Note: the PDK is modified. The flow below ran on ASAP7 with modified .lib files, in which the cells' delays, pin capacitances and power were randomly rescaled. The results are therefore not those of the original ASAP7. The other PDK files (.lef, .gds, wire RC) are unchanged.

**src/rtl/pwm_capture.sv**
```systemverilog
// pwm_capture: measures period and high time of an asynchronous PWM input in clock cycles.
// Capture runs while startCAP is high. The first rising edge arms the block and every
// later edge publishes period/duty with a one-cycle valid strobe.
// Optional build macro PWM_CAPTURE_GLITCH_FILTER_EN adds a two-cycle agreement filter after
// the synchroniser, so single-cycle pulses are ignored and latency grows by one cycle.
module pwm_capture #(
    parameter int unsigned WIDTH = 4
) (
    input  logic             clock,
    input  logic             resetPWM_n,
    input  logic             startCAP,
    input  logic             pwm_in,
    output logic [WIDTH-1:0] period,
    output logic [WIDTH-1:0] duty,
    output logic             valid,
    output logic             overflow
);

    localparam logic [WIDTH-1:0] CntOne = {{(WIDTH - 1){1'b0}}, 1'b1};
    localparam logic [WIDTH-1:0] CntMax = '1;

    typedef enum logic [1:0] {StIdle, StArm, StMeasure} state_e;

    state_e           r_state;
    logic             r_sync1;
    logic             r_sync2;
    logic             r_level_prev;
    logic [WIDTH-1:0] r_per_cnt;
    logic [WIDTH-1:0] r_hi_cnt;
    logic [WIDTH-1:0] r_period;
    logic [WIDTH-1:0] r_duty;
    logic             r_valid;
    logic             r_overflow;

    state_e           w_state_nxt;
    logic [WIDTH-1:0] w_per_nxt;
    logic [WIDTH-1:0] w_hi_nxt;
    logic [WIDTH-1:0] w_period_nxt;
    logic [WIDTH-1:0] w_duty_nxt;
    logic             w_valid_nxt;
    logic             w_ovf_nxt;
    logic             w_level;
    logic             w_edge;

    // Two-flop synchroniser plus the previous (filtered) level used for edge detection.
    always_ff @(posedge clock) begin
        if (!resetPWM_n) begin
            r_sync1      <= 1'b0;
            r_sync2      <= 1'b0;
            r_level_prev <= 1'b0;
        end else begin
            r_sync1      <= pwm_in;
            r_sync2      <= r_sync1;
            r_level_prev <= w_level;
        end
    end

`ifdef PWM_CAPTURE_GLITCH_FILTER_EN
    logic r_sync2_d;

    // Delayed sync2 so the filter can see two consecutive samples.
    always_ff @(posedge clock) begin
        if (!resetPWM_n) begin
            r_sync2_d <= 1'b0;
        end else begin
            r_sync2_d <= r_sync2;
        end
    end

    // Level follows sync2 only once two consecutive samples agree.
    assign w_level = (r_sync2 == r_sync2_d) ? r_sync2 : r_level_prev;
`else
    assign w_level = r_sync2;
`endif

    assign w_edge = w_level & ~r_level_prev;

    // Capture FSM and measurement registers.
    always_ff @(posedge clock) begin
        if (!resetPWM_n) begin
            r_state    <= StIdle;
            r_per_cnt  <= '0;
            r_hi_cnt   <= '0;
            r_period   <= '0;
            r_duty     <= '0;
            r_valid    <= 1'b0;
            r_overflow <= 1'b0;
        end else begin
            r_state    <= w_state_nxt;
            r_per_cnt  <= w_per_nxt;
            r_hi_cnt   <= w_hi_nxt;
            r_period   <= w_period_nxt;
            r_duty     <= w_duty_nxt;
            r_valid    <= w_valid_nxt;
            r_overflow <= w_ovf_nxt;
        end
    end

    // Next-state logic; dropping startCAP overrides any edge seen in the same cycle.
    always_comb begin
        w_state_nxt  = r_state;
        w_per_nxt    = r_per_cnt;
        w_hi_nxt     = r_hi_cnt;
        w_period_nxt = r_period;
        w_duty_nxt   = r_duty;
        w_valid_nxt  = 1'b0;
        w_ovf_nxt    = r_overflow;
        if (!startCAP) begin
            w_state_nxt = StIdle;
            w_per_nxt   = '0;
            w_hi_nxt    = '0;
            w_ovf_nxt   = 1'b0;
        end else begin
            unique case (r_state)
                StIdle: begin
                    w_state_nxt = StArm;
                    w_per_nxt   = '0;
                    w_hi_nxt    = '0;
                end
                StArm: begin
                    // The arming edge starts a measurement but never reports one.
                    if (w_edge) begin
                        w_state_nxt = StMeasure;
                        w_per_nxt   = CntOne;
                        w_hi_nxt    = CntOne;
                    end else begin
                        w_per_nxt = '0;
                        w_hi_nxt  = '0;
                    end
                end
                StMeasure: begin
                    if (w_edge) begin
                        w_period_nxt = r_per_cnt;
                        w_duty_nxt   = r_hi_cnt;
                        w_valid_nxt  = 1'b1;
                        w_per_nxt    = CntOne;
                        w_hi_nxt     = CntOne;
                    end else if (r_per_cnt == CntMax) begin
                        // Period too long to represent: drop the partial result and re-arm.
                        w_state_nxt = StArm;
                        w_ovf_nxt   = 1'b1;
                        w_per_nxt   = '0;
                        w_hi_nxt    = '0;
                    end else begin
                        w_per_nxt = r_per_cnt + CntOne;
                        w_hi_nxt  = r_hi_cnt + {{(WIDTH - 1){1'b0}}, w_level};
                    end
                end
                default: begin
                    w_state_nxt = StIdle;
                end
            endcase
        end
    end

    assign period   = r_period;
    assign duty     = r_duty;
    assign valid    = r_valid;
    assign overflow = r_overflow;

endmodule

```
**config.mk**
```make
export PLATFORM = asap7
export DESIGN_NAME = pwm_capture
export DESIGN_NICKNAME = d
export VERILOG_FILES = /design/src/rtl/pwm_capture.sv
export SDC_FILE = /design/constraint.sdc
export NUM_CORES = 1
export LEC_CHECK = 0
export BC_NLDM_LIB_FILES = /design/modified/asap7sc7p5t_AO_RVT_FF_nldm_211120.lib /design/modified/asap7sc7p5t_INVBUF_RVT_FF_nldm_220122.lib /design/modified/asap7sc7p5t_OA_RVT_FF_nldm_211120.lib /design/modified/asap7sc7p5t_SIMPLE_RVT_FF_nldm_211120.lib /design/modified/asap7sc7p5t_SEQ_RVT_FF_nldm_220123.lib
export CORE_UTILIZATION = 57
export CORNER = BC
export CTS_CLUSTER_DIAMETER = 40
export DETAILED_ROUTE_END_ITERATION = 16
export DONT_BUFFER_PORTS = 1
export PLACE_DENSITY = 0.74
export SLEW_MARGIN = 0
export SYNTH_ARGS = -nofsm -noshare
export SYNTH_HDL_FRONTEND = slang
export SYNTH_SLANG_ARGS = --single-unit
```
**constraint.sdc**
```tcl
# times in ps, capacitances in fF
create_clock -name clock -period 250 [get_ports clock]
set_input_delay 25 -clock clock [delete_from_list [all_inputs] [get_ports clock]]
set_output_delay 25 -clock clock [all_outputs]
set_load 2 [all_outputs]
```
**asap7_excerpts/config.mk**
```make
# Some lines of asap7/config.mk
# The design's config.mk overrides what is set with ?=.
export DONT_USE_CELLS          = *x1p*_ASAP7* *xp*_ASAP7*
export DONT_USE_CELLS          += SDF* ICG*
export MIN_ROUTING_LAYER       ?= M2
export MIN_CLK_ROUTING_LAYER   ?= M4
export MAX_ROUTING_LAYER       ?= M7
```
**asap7_excerpts/tech.lef**
```lef
# Some lines of asap7/lef/asap7_tech_1x_201209.lef
LAYER M2
  TYPE ROUTING ;
  DIRECTION HORIZONTAL ;
  WIDTH 0.018 ;
  PITCH 0.045 0.036 ;
END M2
LAYER M3
  TYPE ROUTING ;
  DIRECTION VERTICAL ;
  PITCH 0.036 ;
  WIDTH 0.018 ;
END M3
LAYER M4
  TYPE ROUTING ;
  DIRECTION HORIZONTAL ;
  PITCH 0.048 ;
  WIDTH 0.024 ;
END M4
LAYER M5
  TYPE ROUTING ;
  DIRECTION VERTICAL ;
  PITCH 0.048 ;
  WIDTH 0.024 ;
END M5
LAYER M6
  TYPE ROUTING ;
  DIRECTION HORIZONTAL ;
  PITCH 0.064 ;
  WIDTH 0.032 ;
END M6
LAYER M7
  TYPE ROUTING ;
  DIRECTION VERTICAL ;
  PITCH 0.064 ;
  WIDTH 0.032 ;
  TYPE ROUTING ;
  DIRECTION VERTICAL ;
END M7
# Some lines of asap7/lef/asap7sc7p5t_28_R_1x_220121a.lef
SITE asap7sc7p5t
  CLASS CORE ;
  SIZE 0.054 BY 0.270 ;
END asap7sc7p5t
```
**asap7_excerpts/setRC.tcl**
```tcl
# Some lines of asap7/setRC.tcl
# kohm/um and fF/um, for estimates until the routed wires are extracted.
set_layer_rc -layer M2 -resistance 4.62311E-02 -capacitance 1.84542E-01
set_layer_rc -layer M3 -resistance 3.63251E-02 -capacitance 1.53955E-01
set_layer_rc -layer M4 -resistance 2.03083E-02 -capacitance 1.89434E-01
set_layer_rc -layer M5 -resistance 1.93005E-02 -capacitance 1.71593E-01
set_layer_rc -layer M6 -resistance 1.18619E-02 -capacitance 1.76146E-01
set_layer_rc -layer M7 -resistance 1.25311E-02 -capacitance 1.47030E-01
set_wire_rc -signal -resistance 3.23151E-02 -capacitance 1.73323E-01
set_wire_rc -clock -resistance 5.13971E-02 -capacitance 1.44549E-01
```
**asap7_excerpts/modified/cells.lib**
```liberty
/* Modified .lib (not the original ASAP7 values) */
/* An excerpt, not the whole library; the values are the modified ones that the flow read. It holds,
   for a selection of cell families, the type with the most instances after synthesis of the first
   run. It also covers part of the worst setup path after layout of the first run. Delay tables are
   given for some arcs of that path, cut to the rows and columns near its slews and loads. Where
   several tables fit an arc's edges, the slowest sets its delay; tables that set no delay on this
   path are left out. The other tables are samples, cut to their first index points. Units and
   nominal conditions, the same in each file, are given once. Everything else is left out. */
/* /design/modified/asap7sc7p5t_AO_RVT_FF_nldm_211120.lib (modified) */
library (asap7sc7p5t_AO_RVT_FF_nldm_211120) {
  delay_model : table_lookup;
  capacitive_load_unit (1,ff);
  leakage_power_unit : "1pW";
  time_unit : "1ps";
  voltage_unit : "1V";
  nom_voltage : 0.77;
  lu_table_template (delay_template_7x7_x1) {
    variable_1 : input_net_transition;
    variable_2 : total_output_net_capacitance;
  }
  cell (AO21x1_ASAP7_75t_R) {
    area : 0.08748;
    leakage_power () {
      value : 94.3174;
    }
    pin (Y) {
      direction : output;
      function : "(A1 * A2) + (B)";
      timing () {
        related_pin : "A1";
        timing_sense : positive_unate;
        timing_type : combinational;
        cell_rise (delay_template_7x7_x1) {
          index_1 ("5, 10, 20");
          index_2 ("0.72, 1.44, 2.88");
          values ( \
            "12.9208, 15.3044, 19.5738", \
            "13.8408, 16.2283, 20.492", \
            "15.364, 17.7952, 22.1043" \
          );
        }
      }
    }
    pin (A1) {
      direction : input;
      capacitance : 0.837011;
    }
    pin (A2) {
      direction : input;
      capacitance : 0.856134;
    }
    pin (B) {
      direction : input;
      capacitance : 0.856525;
    }
  }
}
/* /design/modified/asap7sc7p5t_INVBUF_RVT_FF_nldm_220122.lib (modified) */
library (asap7sc7p5t_INVBUF_RVT_FF_nldm_211120) {
  lu_table_template (delay_template_7x7_x1) {
    variable_1 : input_net_transition;
    variable_2 : total_output_net_capacitance;
  }
  cell (BUFx6f_ASAP7_75t_R) {
    area : 0.1458;
    leakage_power () {
      value : 242.665;
    }
    pin (Y) {
      direction : output;
      function : "A";
      timing () {
        related_pin : "A";
        timing_sense : positive_unate;
        timing_type : combinational;
        cell_rise (delay_template_7x7_x1) {
          index_1 ("5, 10, 20");
          index_2 ("2.88, 5.76, 11.52");
          values ( \
            "11.6268, 13.3934, 16.4484", \
            "13.2654, 15.0231, 18.0516", \
            "15.902, 17.6801, 20.7217" \
          );
        }
      }
    }
    pin (A) {
      direction : input;
      capacitance : 1.90642;
    }
  }
  cell (INVx1_ASAP7_75t_R) {
    area : 0.04374;
    leakage_power () {
      value : 42.0749;
    }
    pin (Y) {
      direction : output;
      function : "!A";
      timing () {
        related_pin : "A";
        timing_sense : negative_unate;
        timing_type : combinational;
        cell_rise (delay_template_7x7_x1) {
          index_1 ("5, 10, 20");
          index_2 ("0.72, 1.44, 2.88");
          values ( \
            "5.09658, 7.03448, 10.8292", \
            "6.54694, 8.68469, 12.4623", \
            "8.59948, 11.4391, 15.9136" \
          );
        }
      }
    }
    pin (A) {
      direction : input;
      capacitance : 0.875156;
    }
  }
}
/* /design/modified/asap7sc7p5t_OA_RVT_FF_nldm_211120.lib (modified) */
library (asap7sc7p5t_OA_RVT_FF_nldm_211120) {
  lu_table_template (delay_template_7x7_x1) {
    variable_1 : input_net_transition;
    variable_2 : total_output_net_capacitance;
  }
  power_lut_template (power_template_7x7_x1) {
    variable_1 : input_transition_time;
    variable_2 : total_output_net_capacitance;
  }
  cell (OA211x2_ASAP7_75t_R) {
    area : 0.11664;
    leakage_power () {
      value : 117.561;
    }
    pin (Y) {
      direction : output;
      function : "(A1 * B * C) + (A2 * B * C)";
      timing () {
        related_pin : "B";
        timing_sense : positive_unate;
        timing_type : combinational;
        when : "(A1 * A2 * C)";
        cell_fall (delay_template_7x7_x1) {
          index_1 ("40, 80");
          index_2 ("5.76, 11.52, 23.04");
          values ( \
            "64.3242, 75.3682, 95.2514", \
            "81.438, 92.6631, 112.834" \
          );
        }
      }
      timing () {
        related_pin : "C";
        timing_sense : positive_unate;
        timing_type : combinational;
        when : "(A1 * A2 * B)";
        cell_fall (delay_template_7x7_x1) {
          index_1 ("20, 40, 80, 160");
          index_2 ("1.44, 2.88, 5.76");
          values ( \
            "46.0099, 50.2184, 56.8598", \
            "56.2262, 60.4377, 67.0601", \
            "73.5912, 78.072, 84.977", \
            "98.8001, 103.73, 111.263" \
          );
        }
      }
      internal_power () {
        related_pin : "C";
        when : "(!A1 * A2 * B)";
        rise_power (power_template_7x7_x1) {
          index_1 ("5, 10, 20");
          index_2 ("1.44, 2.88");
          values ( \
            "0.287826, 0.295351", \
            "0.285157, 0.292427", \
            "0.281844, 0.287986" \
          );
        }
      }
    }
    pin (A1) {
      direction : input;
      capacitance : 0.681869;
    }
    pin (A2) {
      direction : input;
      capacitance : 0.718728;
    }
    pin (B) {
      direction : input;
      capacitance : 0.550641;
    }
    pin (C) {
      direction : input;
      capacitance : 0.563549;
    }
  }
  cell (OA21x2_ASAP7_75t_R) {
    area : 0.10206;
    pin (Y) {
      direction : output;
      function : "(A1 * B) + (A2 * B)";
      timing () {
        related_pin : "A2";
        timing_sense : positive_unate;
        timing_type : combinational;
        cell_fall (delay_template_7x7_x1) {
          index_1 ("10, 20");
          index_2 ("1.44, 2.88");
          values ( \
            "26.3346, 29.8395", \
            "30.6544, 34.1764" \
          );
        }
      }
    }
    pin (A1) {
      direction : input;
      capacitance : 0.77913;
    }
    pin (A2) {
      direction : input;
      capacitance : 0.817097;
    }
    pin (B) {
      direction : input;
      capacitance : 0.801764;
    }
  }
}
/* /design/modified/asap7sc7p5t_SIMPLE_RVT_FF_nldm_211120.lib (modified) */
library (asap7sc7p5t_SIMPLE_RVT_FF_nldm_250407) {
  lu_table_template (delay_template_7x7) {
    variable_1 : input_net_transition;
    variable_2 : total_output_net_capacitance;
  }
  power_lut_template (power_template_7x7) {
    variable_1 : input_transition_time;
    variable_2 : total_output_net_capacitance;
  }
  cell (AND2x2_ASAP7_75t_R) {
    area : 0.08748;
    cell_leakage_power : 68.5421;
    leakage_power () {
      value : 68.5421;
    }
    pin (Y) {
      direction : output;
      function : "(A * B)";
      timing () {
        related_pin : "A";
        timing_sense : positive_unate;
        timing_type : combinational;
        cell_rise (delay_template_7x7) {
          index_1 ("5, 10, 20");
          index_2 ("1.44, 2.88");
          values ( \
            "18.6179, 21.8059", \
            "19.8606, 23.0455", \
            "22.0784, 25.2802" \
          );
        }
      }
    }
    pin (A) {
      direction : input;
      capacitance : 0.752151;
    }
    pin (B) {
      direction : input;
      capacitance : 0.767425;
    }
  }
  cell (NAND2x1_ASAP7_75t_R) {
    area : 0.08748;
    cell_leakage_power : 95.6599;
    leakage_power () {
      value : 95.6599;
    }
    pin (Y) {
      direction : output;
      function : "(!A) + (!B)";
      timing () {
        related_pin : "A";
        timing_sense : negative_unate;
        timing_type : combinational;
        cell_rise (delay_template_7x7) {
          index_1 ("5, 10");
          index_2 ("0.72, 1.44, 2.88");
          values ( \
            "7.67739, 9.65963, 13.5128", \
            "9.30004, 11.2941, 15.1735" \
          );
        }
      }
      internal_power () {
        related_pin : "B";
        rise_power (power_template_7x7) {
          index_1 ("5, 10");
          index_2 ("0.72, 1.44, 2.88");
          values ( \
            "0.207194, 0.22653, 0.244222", \
            "0.188973, 0.205749, 0.225262" \
          );
        }
      }
    }
    pin (A) {
      direction : input;
      capacitance : 1.26241;
    }
    pin (B) {
      direction : input;
      capacitance : 1.26424;
    }
  }
  cell (NOR2x1_ASAP7_75t_R) {
    area : 0.08748;
    cell_leakage_power : 39.9094;
    leakage_power () {
      value : 39.9094;
    }
    pin (Y) {
      direction : output;
      function : "(!A * !B)";
      timing () {
        related_pin : "A";
        timing_sense : negative_unate;
        timing_type : combinational;
        cell_rise (delay_template_7x7) {
          index_1 ("5, 10, 20");
          index_2 ("0.72, 1.44");
          values ( \
            "10.228, 13.0756", \
            "12.0652, 15.0037", \
            "14.432, 17.9356" \
          );
        }
      }
    }
    pin (A) {
      direction : input;
      capacitance : 1.20928;
    }
    pin (B) {
      direction : input;
      capacitance : 1.22565;
    }
  }
  cell (OR4x1_ASAP7_75t_R) {
    area : 0.10206;
    cell_leakage_power : 47.1202;
    leakage_power () {
      value : 47.1202;
    }
    pin (Y) {
      direction : output;
      function : "(A) + (B) + (C) + (D)";
      timing () {
        related_pin : "A";
        timing_sense : positive_unate;
        timing_type : combinational;
        cell_rise (delay_template_7x7) {
          index_1 ("5, 10, 20");
          index_2 ("0.72, 1.44");
          values ( \
            "8.9615, 10.8118", \
            "10.2419, 12.0945", \
            "12.007, 13.8965" \
          );
        }
      }
    }
    pin (A) {
      direction : input;
      capacitance : 0.670069;
    }
    pin (B) {
      direction : input;
      capacitance : 0.625918;
    }
    pin (C) {
      direction : input;
      capacitance : 0.624581;
    }
    pin (D) {
      direction : input;
      capacitance : 0.643052;
    }
  }
  cell (XOR2x2_ASAP7_75t_R) {
    area : 0.16038;
    cell_leakage_power : 152.988;
    leakage_power () {
      value : 152.988;
    }
    pin (Y) {
      direction : output;
      function : "(A * !B) + (!A * B)";
      timing () {
        related_pin : "A";
        timing_sense : non_unate;
        timing_type : combinational;
        cell_rise (delay_template_7x7) {
          index_1 ("5, 10, 20");
          index_2 ("1.44, 2.88, 5.76");
          values ( \
            "29.5733, 32.8831, 38.5173", \
            "31.4519, 34.7669, 40.4", \
            "34.7189, 38.0368, 43.6734" \
          );
        }
      }
    }
    pin (A) {
      direction : input;
      capacitance : 1.13524;
    }
    pin (B) {
      direction : input;
      capacitance : 1.23318;
    }
  }
}
/* /design/modified/asap7sc7p5t_SEQ_RVT_FF_nldm_220123.lib (modified) */
library (asap7sc7p5t_SEQ_RVT_FF_nldm_220123) {
  lu_table_template (delay_template_7x7) {
    variable_1 : input_net_transition;
    variable_2 : total_output_net_capacitance;
  }
  power_lut_template (passive_power_template_7x1) {
    variable_1 : input_transition_time;
  }
  cell (DFFHQNx1_ASAP7_75t_R) {
    area : 0.2916;
    leakage_power () {
      value : 149.191;
    }
    pin (QN) {
      direction : output;
      function : "IQN";
      timing () {
        related_pin : "CLK";
        timing_sense : non_unate;
        timing_type : rising_edge;
        cell_fall (delay_template_7x7) {
          index_1 ("20, 40");
          index_2 ("2.88, 5.76, 11.52");
          values ( \
            "47.179, 56.3068, 71.5438", \
            "51.2165, 60.3441, 75.5704" \
          );
        }
      }
    }
    pin (CLK) {
      direction : input;
      capacitance : 0.558551;
      internal_power () {
        when : "(!D * !QN)";
        fall_power (passive_power_template_7x1) {
          index_1 ("5, 10, 20");
          values ( \
            "0.781034, 0.774729, 0.769118" \
          );
        }
      }
    }
    pin (D) {
      direction : input;
      capacitance : 0.664844;
    }
    ff (IQN,IQNN) {
      clocked_on : "CLK";
      next_state : "!D";
    }
  }
}
```
(results with the modified .lib)
Word level (Yosys, flattened, before mapping):

Cells that the tools add are included.

* muxes and demuxes: 12
* $add $sub $neg: 2
* reduce and logical (&&, ||, !) cells: 7
* bitwise operators: 3
* eq/ne operators: 6

Operator list (count)
* $pmux W4 S3: 2
* $mux W4: 4
* $reduce_and A3 Y1: 4
* $mux W2: 3
* $ne A2 B2 Y1 const B: 3
* $pmux W2 S3: 1
* $add A4 B1 Y4: 1
* $add A4 B1 Y4 const B: 1
* $eq A4 B4 Y1 const B: 1
* $reduce_bool A3 Y1: 1
* $eq A2 B1 Y1 const B: 1
* $eq A2 B2 Y1 const B: 1
* $logic_not A2 Y1: 1
* $mux W1: 2
* $not A1 Y1: 2
* $reduce_and A2 Y1: 1
* $and A1 B1 Y1: 1

* input port bits: 4
* flip-flop bits (word level): 23
* logic and storage cells: 40
* output and inout port bits: 10

Longest topological paths before layout:

Gate-level depths: netlist of the first run.

* depth in word-level cells: 4
* depth in mapped cells: 5
* mapped depth without buffers: 4

Least setup slack after synthesis of the first run:

Ideal clock, no wire load.

* path kind: register to register
* start: register r_state[1]
* end: register r_hi_cnt[1]
* required time: 239.5 ps
* setup slack: 42.4 ps
* cell stages (with the launch flop): 6
* arrival: 197.1 ps
* library setup time: 10.5 ps
* period minus slack after synthesis: 207.6 ps
* path buffers: 1
* path through: DFFHQNx1 > INVx4 > OA211x2 > BUFx6f > OA211x2 > OA21x2

* longest elaborated chain between the ends: 2
* elaborated cells between the ends (all ways): 5
* classes of those cells: eq/ne (2); mux (1); reduce/logical (2)

RTL lines
* from (decl): RTL line 24 `state_e r_state;`
* from (signal assigned): RTL line 81 `r_state <= StIdle;`
* from (signal assigned): RTL line 89 `r_state <= w_state_nxt;`
* $eq A2 B2 Y1, or another cell as far along: RTL line 114 `unique case (r_state)`
* $pmux W4 S3 or $reduce_bool A3 Y1 (tied branches)
* to (signal assigned): RTL line 91 `r_hi_cnt <= w_hi_nxt;`
* to (decl): RTL line 29 `logic [WIDTH-1:0] r_hi_cnt;`

Parallel ways exist; a longest one is shown, timed or not.
A chain may end at the register's enable or synchronous reset.

Worst setup path in the final report of the first run:

* start: register r_state[0]
* end: register r_hi_cnt[1]

The elaborated chain is that of the path after synthesis.

The excerpt's cells in the synthesized netlist of the first run:

Cells by type
* DFFHQNx1: count 23, total area 6.707 µm²
* INVx1: count 19, total area 0.831 µm²
* OA211x2: count 14, total area 1.633 µm²
* NAND2x1: count 11, total area 0.962 µm²
* AND2x2: count 10, total area 0.875 µm²
* OA21x2: count 8, total area 0.816 µm²
* AO21x1: count 5, total area 0.437 µm²
* NOR2x1: count 4, total area 0.350 µm²
* XOR2x2: count 3, total area 0.481 µm²
* BUFx6f: count 3, total area 0.437 µm²
* OR4x1: count 2, total area 0.204 µm²
* other types (13): count 18, total area 1.997 µm²
* all cells: count 120, total area 15.732 µm²

Cell delays on the worst setup path of the routed design of the first run:

Extracted parasitics: loads include the wires, and delays are computed at the effective capacitance, not at the whole load.

* path kind: register to register
* launch clock arrival: 39.3 ps

Arc by arc
* DFFHQNx1: pins CLK -> QN, transitions rise -> fall, wire delay to the input 0.0 ps, input slew 31.6 ps, load capacitance 10.11 fF, arc delay 69.7 ps, output arrival 109.0 ps
* OA211x2: pins B -> Y, transitions fall -> fall, wire delay to the input 0.8 ps, input slew 63.9 ps, load capacitance 7.95 fF, arc delay 78.1 ps, output arrival 187.9 ps
* OA211x2: pins C -> Y, transitions fall -> fall, wire delay to the input 0.9 ps, input slew 42.2 ps, load capacitance 1.02 fF, arc delay 55.9 ps, output arrival 244.8 ps
* OA21x2: pins A2 -> Y, transitions fall -> fall, wire delay to the input 0.1 ps, input slew 14.8 ps, load capacitance 0.76 fF, arc delay 26.7 ps, output arrival 271.6 ps

* arrival: 271.7 ps
* required time: 292.1 ps
* setup slack: 20.4 ps

(results with the modified .lib)
==> results.yml, run 1 <==
layout:
  drive_gt1_share_pct: 39.34
  n_antenna_cell: 0
  layout.nets: 127
  final_cell_mix: "23 x DFFHQNx1, 19 x INVx1, 14 x OA211x2, 11 x NAND2x1, 10 x AND2x2"
  mostFrequentLayoutCell: "DFFHQNx1"
  area_delta_synth_final_pct: 6.579
setup_path:
  worstReg2RegStart: "r_state[0]"
  worstSetupStartpoint: "r_state[0]"
  start_kind: "flop"
  cp-end-kind: "flop"
  worstPathArrival_ps: 272
  critPathKind: "flop to flop"
  r2r_slack_ps: 20
  cp.required_ps: 292
  r2r_cells: 3
  r2r_end: "r_hi_cnt[1]"
  worstPathMaxFanout: 9
die:
  die_h_um: 7.253
  die_x_um: 7.253
  core_um2: 26.59
  start_util_pct: 59.16
  ioPinCount: 14
  dieArea_um2: 52.61
  num_rows: 19
status:
  status: "finished, final reports clean"
global_route:
  grt_max_degree: 18
  grt_pass1_wl_um: 380
  grt_use_total_pct: 5.673
  grt_pass1_vias: 893
  grt-ovfl-total: 0
sta:
  tns_ps: 0
  drv_slew: 0
  tightest_slew_ps: 84.24
  period_needed_ps: 229.6
  clock-skew-final_ps: 3.435
  rsz0062_at_grt: "false"
  report.final.setup_viol: 0
  final_hold_viol_count: 0
  fmax_ghz: 4.356
  fin_crit_sh_pct: 91.83
  relSlewSlack_pct: 73.68
drt:
  wire_per_inst_um: 1.450
  drc: 0
  first_pass_iters: 2
  wl_um: 232
  dr_total_vias: 1002
  vias_per_cell: 6.263
  drt-initial-drc-count: 21
  ant_nets: 0
placement:
  place.gp.congestion: 0.4798
  port_buffers: 0
  hpwl_um: 155.7
pwr:
  clkPwrFrac_pct: 31.6
  p_total_mw: 0.2358
  switchingPower_mw: 0.05270
  power_density_nw_per_um2: 14060
  peakVddDrop_mv: 5.399
  p_seq_share_pct: 64.2
  p_int_mw: 0.1831
  p_sw_share_pct: 22.35
  pwr-share-comb_pct: 4.2
  p_leak_nw: 11.11
yosys:
  synthCells: 120
  synth_area_um2: 15.73
  synth-xor-area-share_pct: 3.058
  netlist_top_cells_area: "DFFHQNx1 43%, OA211x2 10%, NAND2x1 6.1%"
  synth_top_cell_area_share_pct: 42.63
  synth_fa_ha_area_share_pct: 0
  avgSynthCellArea_um2: 0.1311
  yosysTopAreaCell: "DFFHQNx1"
  synth_cell_types: 24
  ys_ff_latch: 23
  synth_seq_area_share_pct: 42.63
  synthSimpleGateAreaFrac_pct: 23.63
  synth_nets: 124
  synth-compound-area-share_pct: 20.76
  synth_comb_area_leader: "simple AND/OR/NAND/NOR gates"
  synth_warnings: 1
worst_hold_path:
  hold_path_class: "primary input to flop"
  whs_path_depth: 2
  timing.hold.worst.start: "resetPWM_n"
  hold_end: "r_sync1"
clock_network:
  clkLatencyLatePin_ps: 39
  cts_buffers: 3
  htree_num_levels: 1
  cts_root_buffer: "BUFx2"
  cts_tree: "built"
  clock-sinks: 23
  ctsLongestPathBuffers: 2
  clkTransAtPathRegs_ps: 32
  cts.repair.resized: 0
flow_run:
  maxCapViolCount: 0
-- logic make-up after synthesis --
family                    count (synthesis)
DFF                                      23
buffers and inverters                    26
and+or+nand+nor                          38
xor gates and xnor gates                  3
AOI/OAI and AO/OA                        30
-- synth_stat cells (all sizes together) --
cell and instances:
DFFHQN 23, INV 21, OA211 14, NAND2 11, AND2 10, OA21 8
AO21 5, BUF 5, NOR2 5, AND3 4, XOR2 3, AND4 2
AO32 2, OR4 2, AND5 1, AO221 1, OR2 1, OR3 1
OR5 1
-- repair_timing --
action | CTS | global route
endpoints found under the hold margin | 4 | 0
setup buffers | 0 | 0
hold buffers | 3 | 0
-- worst max-delay path by stage --
| stage | to | depth (start not counted) | slack, ps |
|---|---|---|---|
| 6_report | r_hi_cnt[1] | 3 | 20 |
| 5_1_grt | r_hi_cnt[1] | 3 | 15 |
| 4_1_cts | r_hi_cnt[1] | 3 | 22 |
| 3_5_place_dp | r_hi_cnt[1] | 3 | 17 |
| 3_3_place_gp | r_hi_cnt[1] | 3 | 21 |
| 2_1_floorplan | r_hi_cnt[1] | 5 | 42 |
-- worst max-delay path, stage by stage (launching register included) --
cell and delay (ps):
DFFHQNx1 70, OA211x2 78, OA211x2 56, OA21x2 27
-- registers in the layout (all words and copies together), names as in the netlist --
name / cells
r_state: 2
duty: 4
r_level_prev: 1
overflow: 1
valid: 1
r_sync2: 1
r_sync1: 1
r_per_cnt: 4
r_hi_cnt: 4
period: 4
-- power by group through the flow --
| stage | Clock, mW | Sequential [mW] | Combinational, mW |
|---|---|---|---|
| after floorplan | 0 | 0.156 | 0.0115 |
| final | 0.0746 | 0.151 | 0.00988 |
| after detailed placement | 0 | 0.157 | 0.00807 |
| after global placement | 0 | 0.157 | 0.00801 |
| after global routing | 0.0789 | 0.152 | 0.0102 |
| after CTS | 0.0753 | 0.151 | 0.00977 |
-- layer usage --
metal | wire, um | vias up | global-route usage [%]
M3 | 112 | 43 | 11.61
M2 | 91 | 544 | 12.92
M4 | 22 | 7 | 1.787
M5 | 5 | 2 | 1.329
M7 | 0 | - | 0
M1 | - | 406 | -
M6 | 0 | 0 | 0
-- cell type report --
| class | count | area, um2 |
|---|---|---|
| multi-input cells | 71 | 7.465 |
| well taps | 38 | 1.108 |
| inverters | 21 | 0.9769 |
| flip-flops and latches | 23 | 6.707 |
| fillers | 138 | 9.827 |
| repair buffers | 3 | 0.2187 |
| clock buffers | 4 | 0.2916 |
-- metrics by stage --
| stage | cells | hold slack, ps | area [um2] | setup slack, ps | util (%) |
|---|---|---|---|---|---|
| finish | 160 | 1.992 | 16.77 | 20.42 | 63.05 |
| global route | 160 | 2.161 | 16.77 | 14.68 | 63.05 |
| CTS | 160 | 1.765 | 16.77 | 21.72 | 63.05 |
| detailed placement | 153 | 30.28 | 16.26 | 16.70 | 61.13 |
| global placement | 153 | 30.18 | 16.26 | 20.79 | 61.13 |
| floorplan | 120 | 30.05 | 15.73 | 42.40 | - |
(Power assumes the default switching activity.)
==> run 2: changes to the inputs <==
--- a/config.mk
+++ b/config.mk
@@ -6,12 +6,12 @@
 export NUM_CORES = 1
 export LEC_CHECK = 0
 export BC_NLDM_LIB_FILES = /design/modified/asap7sc7p5t_AO_RVT_FF_nldm_211120.lib /design/modified/asap7sc7p5t_INVBUF_RVT_FF_nldm_220122.lib /design/modified/asap7sc7p5t_OA_RVT_FF_nldm_211120.lib /design/modified/asap7sc7p5t_SIMPLE_RVT_FF_nldm_211120.lib /design/modified/asap7sc7p5t_SEQ_RVT_FF_nldm_220123.lib
-export CORE_UTILIZATION = 57
+export CORE_UTILIZATION = 45
 export CORNER = BC
 export CTS_CLUSTER_DIAMETER = 40
 export DETAILED_ROUTE_END_ITERATION = 16
 export DONT_BUFFER_PORTS = 1
-export PLACE_DENSITY = 0.74
+export PLACE_DENSITY = 0.61
 export SLEW_MARGIN = 0
 export SYNTH_ARGS = -nofsm -noshare
 export SYNTH_HDL_FRONTEND = slang
(results with the modified .lib)
==> results.yml, run 2 (synthesis gave the netlist of run 1 again) <==
drt:
  vias_per_cell: 5.841
  drt-initial-drc-count: 38
  first_pass_iters: 3
  wl_um: 220
  drc: 0
  wire_per_inst_um: 1.341
  dr_total_vias: 958
  ant_nets: 0
layout:
  drive_gt1_share_pct: 39.34
  mostFrequentLayoutCell: "DFFHQNx1"
  final_cell_mix: "23 x DFFHQNx1, 19 x INVx1, 14 x OA211x2, 11 x NAND2x1, 10 x AND2x2"
  area_delta_synth_final_pct: 7.320
  fillers: 196
  n_antenna_cell: 0
  fin_area_um2: 16.88
  layout.nets: 127
  fin_cells: 164
pwr:
  p_total_mw: 0.2354
  p_leak_nw: 11.11
  peakVddDrop_mv: 7.131
  power_density_nw_per_um2: 13950
placement:
  port_buffers: 0
  hpwl_um: 158.5
  dp_slack_ps: 15.99
  place.gp.congestion: 0.4717
  dp_cells: 157
  placed_cell_area_um2: 16.37
sta:
  relSlewSlack_pct: 74.07
  rsz0062_at_grt: "false"
  fmax_ghz: 4.386
  fin_crit_sh_pct: 91.21
  tns_ps: 0
  final_hold_viol_count: 0
  fin_ws_ps: 21.98
  report.final.setup_viol: 0
  period_needed_ps: 228.0
  drv_slew: 0
  tightest_slew_ps: 82.96
  clock-skew-final_ps: 3.643
setup_path:
  worstPathMaxFanout: 9
  start_kind: "flop"
  cp-end-kind: "flop"
  crit_buf_inv: 0
  worstPathArrival_ps: 269
  crit_top_cell: "OA211x2"
  cp.required_ps: 291
  r2r_cells: 3
  critPathKind: "flop to flop"
  cp-endpoint: "r_hi_cnt[1]"
  worstReg2RegStart: "r_state[0]"
  r2r_slack_ps: 22
  crit_cells: 3
  crit_slowest_cell: "OA211x2"
  cpPeakStageDelay_ps: 78
  crit_family: "compound AO/OA/AOI/OAI gates"
  crit_chain: "OA211x2 > OA211x2 > OA21x2"
  r2r_end: "r_hi_cnt[1]"
  worstSetupStartpoint: "r_state[0]"
status:
  status: "finished, final reports clean"
clock_network:
  cts.repair.resized: 0
  cts_buffers: 3
  clock-sinks: 23
  ctsLongestPathBuffers: 2
  cts_tree: "built"
  htree_num_levels: 1
  clkTransAtPathRegs_ps: 32
  cts_root_buffer: "BUFx2"
  clkLatencyLatePin_ps: 39
global_route:
  grt_max_degree: 18
  grt_pass1_vias: 867
  grt-ovfl-total: 0
  grt_pass1_wl_um: 369
  grt_use_total_pct: 4.736
flow_run:
  maxCapViolCount: 0
die:
  die_h_um: 7.912
  num_rows: 21
  die_x_um: 7.912
  dieArea_um2: 62.60
  core_um2: 33.37
  start_util_pct: 47.14
  ioPinCount: 14
worst_hold_path:
  hold_path_class: "primary input to flop"
## run 2: cell counts in the layout (fill, tap and decap cells not counted)
Identical to the previous run, type by type.
## run 2: stage by stage
| stage | hold WS, ps | utilization [%] |
|---|---|---|
| floorplan | 30.05 | - |
| global placement | 30.15 | 49.06 |
| detailed placement | 30.23 | 49.06 |
| CTS | 0.6181 | 50.59 |
| global route | 0.03746 | 50.59 |
| finish | 1.625 | 50.59 |
## run 2: power by group
| group | leakage (nW) | internal [mW] | switching [mW] | total (mW) |
|---|---|---|---|---|
| logic | 7.20 | 0.00524 | 0.00449 | 0.00974 |
| clock network | 0.162 | 0.0293 | 0.0452 | 0.0745 |
| registers | 3.74 | 0.149 | 0.00266 | 0.151 |
| total | 11.1 | 0.183 | 0.0524 | 0.235 |
## run 2: layout make-up
type,count,area [um2],area share [%]
Timing Repair Buffer,3,0.2187,1.295
Tap cell,42,1.225,7.254
Sequential cell,23,6.707,39.72
Clock buffer,4,0.2916,1.727
Multi-Input combinational cell,71,7.465,44.21
Inverter,21,0.9769,5.786
## run 2: per-layer routing
| layer | wire length, um | global-route usage, % | share of wire [%] | vias up |
|---|---|---|---|---|
| M1 | - | - | - | 406 |
| M2 | 96 | 10.54 | 44 | 514 |
| M3 | 102 | 9.197 | 46 | 30 |
| M4 | 16 | 1.928 | 7.3 | 8 |
| M5 | 5 | 1.571 | 2.3 | 0 |
| M6 | 0 | 0 | 0 | 0 |
| M7 | 0 | 0 | 0 | - |
## run 2: timing repair
item / 4_1_cts / 5_1_grt
endpoints found under the setup margin: 0 / 0
setup buffers: 0 / 0
hold endpoints to repair: 4 / 0
hold buffers: 3 / 0
## run 2: how the worst min path moves through the flow
stage               depth (start not counted)  startpoint      end
floorplan                                   1      pwm_in  r_sync1
global placement                            1      pwm_in  r_sync1
detailed placement                          1      pwm_in  r_sync1
CTS                                         2  resetPWM_n  r_sync1
global route                                2  resetPWM_n  r_sync1
finish                                      2  resetPWM_n  r_sync1
==> run 3: changes to the inputs <==
--- a/config.mk
+++ b/config.mk
@@ -12,7 +12,7 @@
 export DETAILED_ROUTE_END_ITERATION = 16
 export DONT_BUFFER_PORTS = 1
 export PLACE_DENSITY = 0.61
-export SLEW_MARGIN = 0
+export SLEW_MARGIN = 20
 export SYNTH_ARGS = -nofsm -noshare
 export SYNTH_HDL_FRONTEND = slang
 export SYNTH_SLANG_ARGS = --single-unit
==> constraint.sdc (replaced) <==
# times in ps, capacitances in fF
create_clock -name clock -period 250 [get_ports clock]
set_input_delay 50 -clock clock [delete_from_list [all_inputs] [get_ports clock]]
set_output_delay 50 -clock clock [all_outputs]
set_load 2 [all_outputs]
(results with the modified .lib)
==> results.yml, run 3 (synthesis gave the netlist of run 1 again) <==
clock_network:
  clock-sinks: 23
  cts.repair.resized: 0
  cts_setup_buffers: 0
  cts_root_buffer: "BUFx2"
  ctsLongestPathBuffers: 2
  htree_num_levels: 1
  cts_tree: "built"
  clkLatencyLatePin_ps: 38
  clkTransAtPathRegs_ps: 31
  cts_buffers: 3
  cts-hold-fix-buffers: 0
global_route:
  grt_use_total_pct: 4.616
  grt_max_degree: 18
  grt_use_m2_pct: 10.10
  grt_util_m3_pct: 9.038
  use_m4_pct: 1.928
  grt_pass1_wl_um: 363
  grt-ovfl-total: 0
  grt_pass1_vias: 862
  grt_busiest_layer: "M2"
layout:
  area_delta_synth_final_pct: 5.930
  fillers: 194
  final_cell_mix: "23 x DFFHQNx1, 19 x INVx1, 14 x OA211x2, 11 x NAND2x1, 10 x AND2x2"
  layout.nets: 124
  n_antenna_cell: 0
  mostFrequentLayoutCell: "DFFHQNx1"
  drive_gt1_share_pct: 37.82
sta:
  fin_crit_sh_pct: 91.46
  fin_ws_ps: 21.35
  final_hold_viol_count: 0
  rsz0062_at_grt: "false"
  period_needed_ps: 228.7
  report.final.setup_viol: 0
  tns_ps: 0
  tightest_slew_ps: 82.37
  fmax_ghz: 4.373
  drv_slew: 0
  relSlewSlack_pct: 74.26
  clock-skew-final_ps: 3.364
drt:
  wl_um: 215
  first_pass_iters: 3
  drc: 0
  ant_nets: 0
  drt-initial-drc-count: 25
  wire_per_inst_um: 1.335
  vias_per_cell: 5.783
  dr_total_vias: 931
worst_hold_path:
  timing.hold.worst.start: "pwm_in"
  hold_end: "r_sync1"
  whs_path_depth: 1
  hold_path_class: "primary input to flop"
pwr:
  p_leak_nw: 10.98
  power_density_nw_per_um2: 13980
  peakVddDrop_mv: 7.110
placement:
  place.gp.congestion: 0.4717
  port_buffers: 0
  dp_slack_ps: 15.99
  hpwl_um: 158.5
setup_path:
  critPathKind: "flop to flop"
  worstPathArrival_ps: 269
  r2r_cells: 3
  start_kind: "flop"
  r2r_end: "r_hi_cnt[1]"
  cp-end-kind: "flop"
  worstPathMaxFanout: 9
  worstReg2RegStart: "r_state[0]"
  cp.required_ps: 290
  r2r_slack_ps: 21
die:
  core_um2: 33.37
  num_rows: 21
  start_util_pct: 47.14
  dieArea_um2: 62.60
  ioPinCount: 14
  die_h_um: 7.912
  die_x_um: 7.912
flow_run:
  maxCapViolCount: 0
status:
  status: "finished, final reports clean"
[run 3: how the worst max path moves through the flow]
| stage | startpoint | end | slack, ps | cells after the start |
|---|---|---|---|---|
| 6_report | r_state[0] | r_hi_cnt[1] | 21 | 3 |
| 5_1_grt | r_state[0] | r_hi_cnt[1] | 16 | 3 |
| 4_1_cts | r_state[0] | r_hi_cnt[1] | 21 | 3 |
| 3_5_place_dp | r_state[0] | r_hi_cnt[1] | 16 | 3 |
| 3_3_place_gp | r_state[0] | r_hi_cnt[1] | 20 | 3 |
| 2_1_floorplan | r_state[1] | r_hi_cnt[1] | 42 | 5 |
[run 3: cell type report]
type	instances	area [um2]	share of cell area (%)
multi-input cells	71	7.465	44.79
flip-flops and latches	23	6.707	40.25
well taps	42	1.225	7.349
inverters	21	0.9769	5.862
clock buffers	4	0.2916	1.750
[run 3: metrics by stage]
stage	cells	power, mW	instance area, um2	util [%]	hold slack [ps]
2_1_floorplan	120	0.1674	15.73	-	47.43
3_3_place_gp	157	0.1652	16.37	49.06	47.49
3_5_place_dp	157	0.1652	16.37	49.06	48.09
4_1_cts	161	0.2352	16.66	49.93	10.02
5_1_grt	161	0.2401	16.66	49.93	8.874
6_report	161	0.2330	16.66	49.93	10.98
[run 3: layer usage]
metal | share of wire [%] | wire length, um
M2 | 43 | 93
M3 | 47 | 100
M4 | 7.4 | 16
M5 | 1.9 | 4
M6 | 0 | 0
M7 | 0 | 0
[run 3: power breakdown]
group          internal, mW  switching (mW)  leakage (nW)  total, mW
logic               0.00416         0.00390          7.08    0.00807
registers             0.149         0.00267          3.74      0.151
clock network        0.0292          0.0444         0.162     0.0737
[run 3: critical path, stage by stage (launching register included)]
cell and delay [ps]:
DFFHQNx1 69, OA211x2 78, OA211x2 56, OA21x2 26
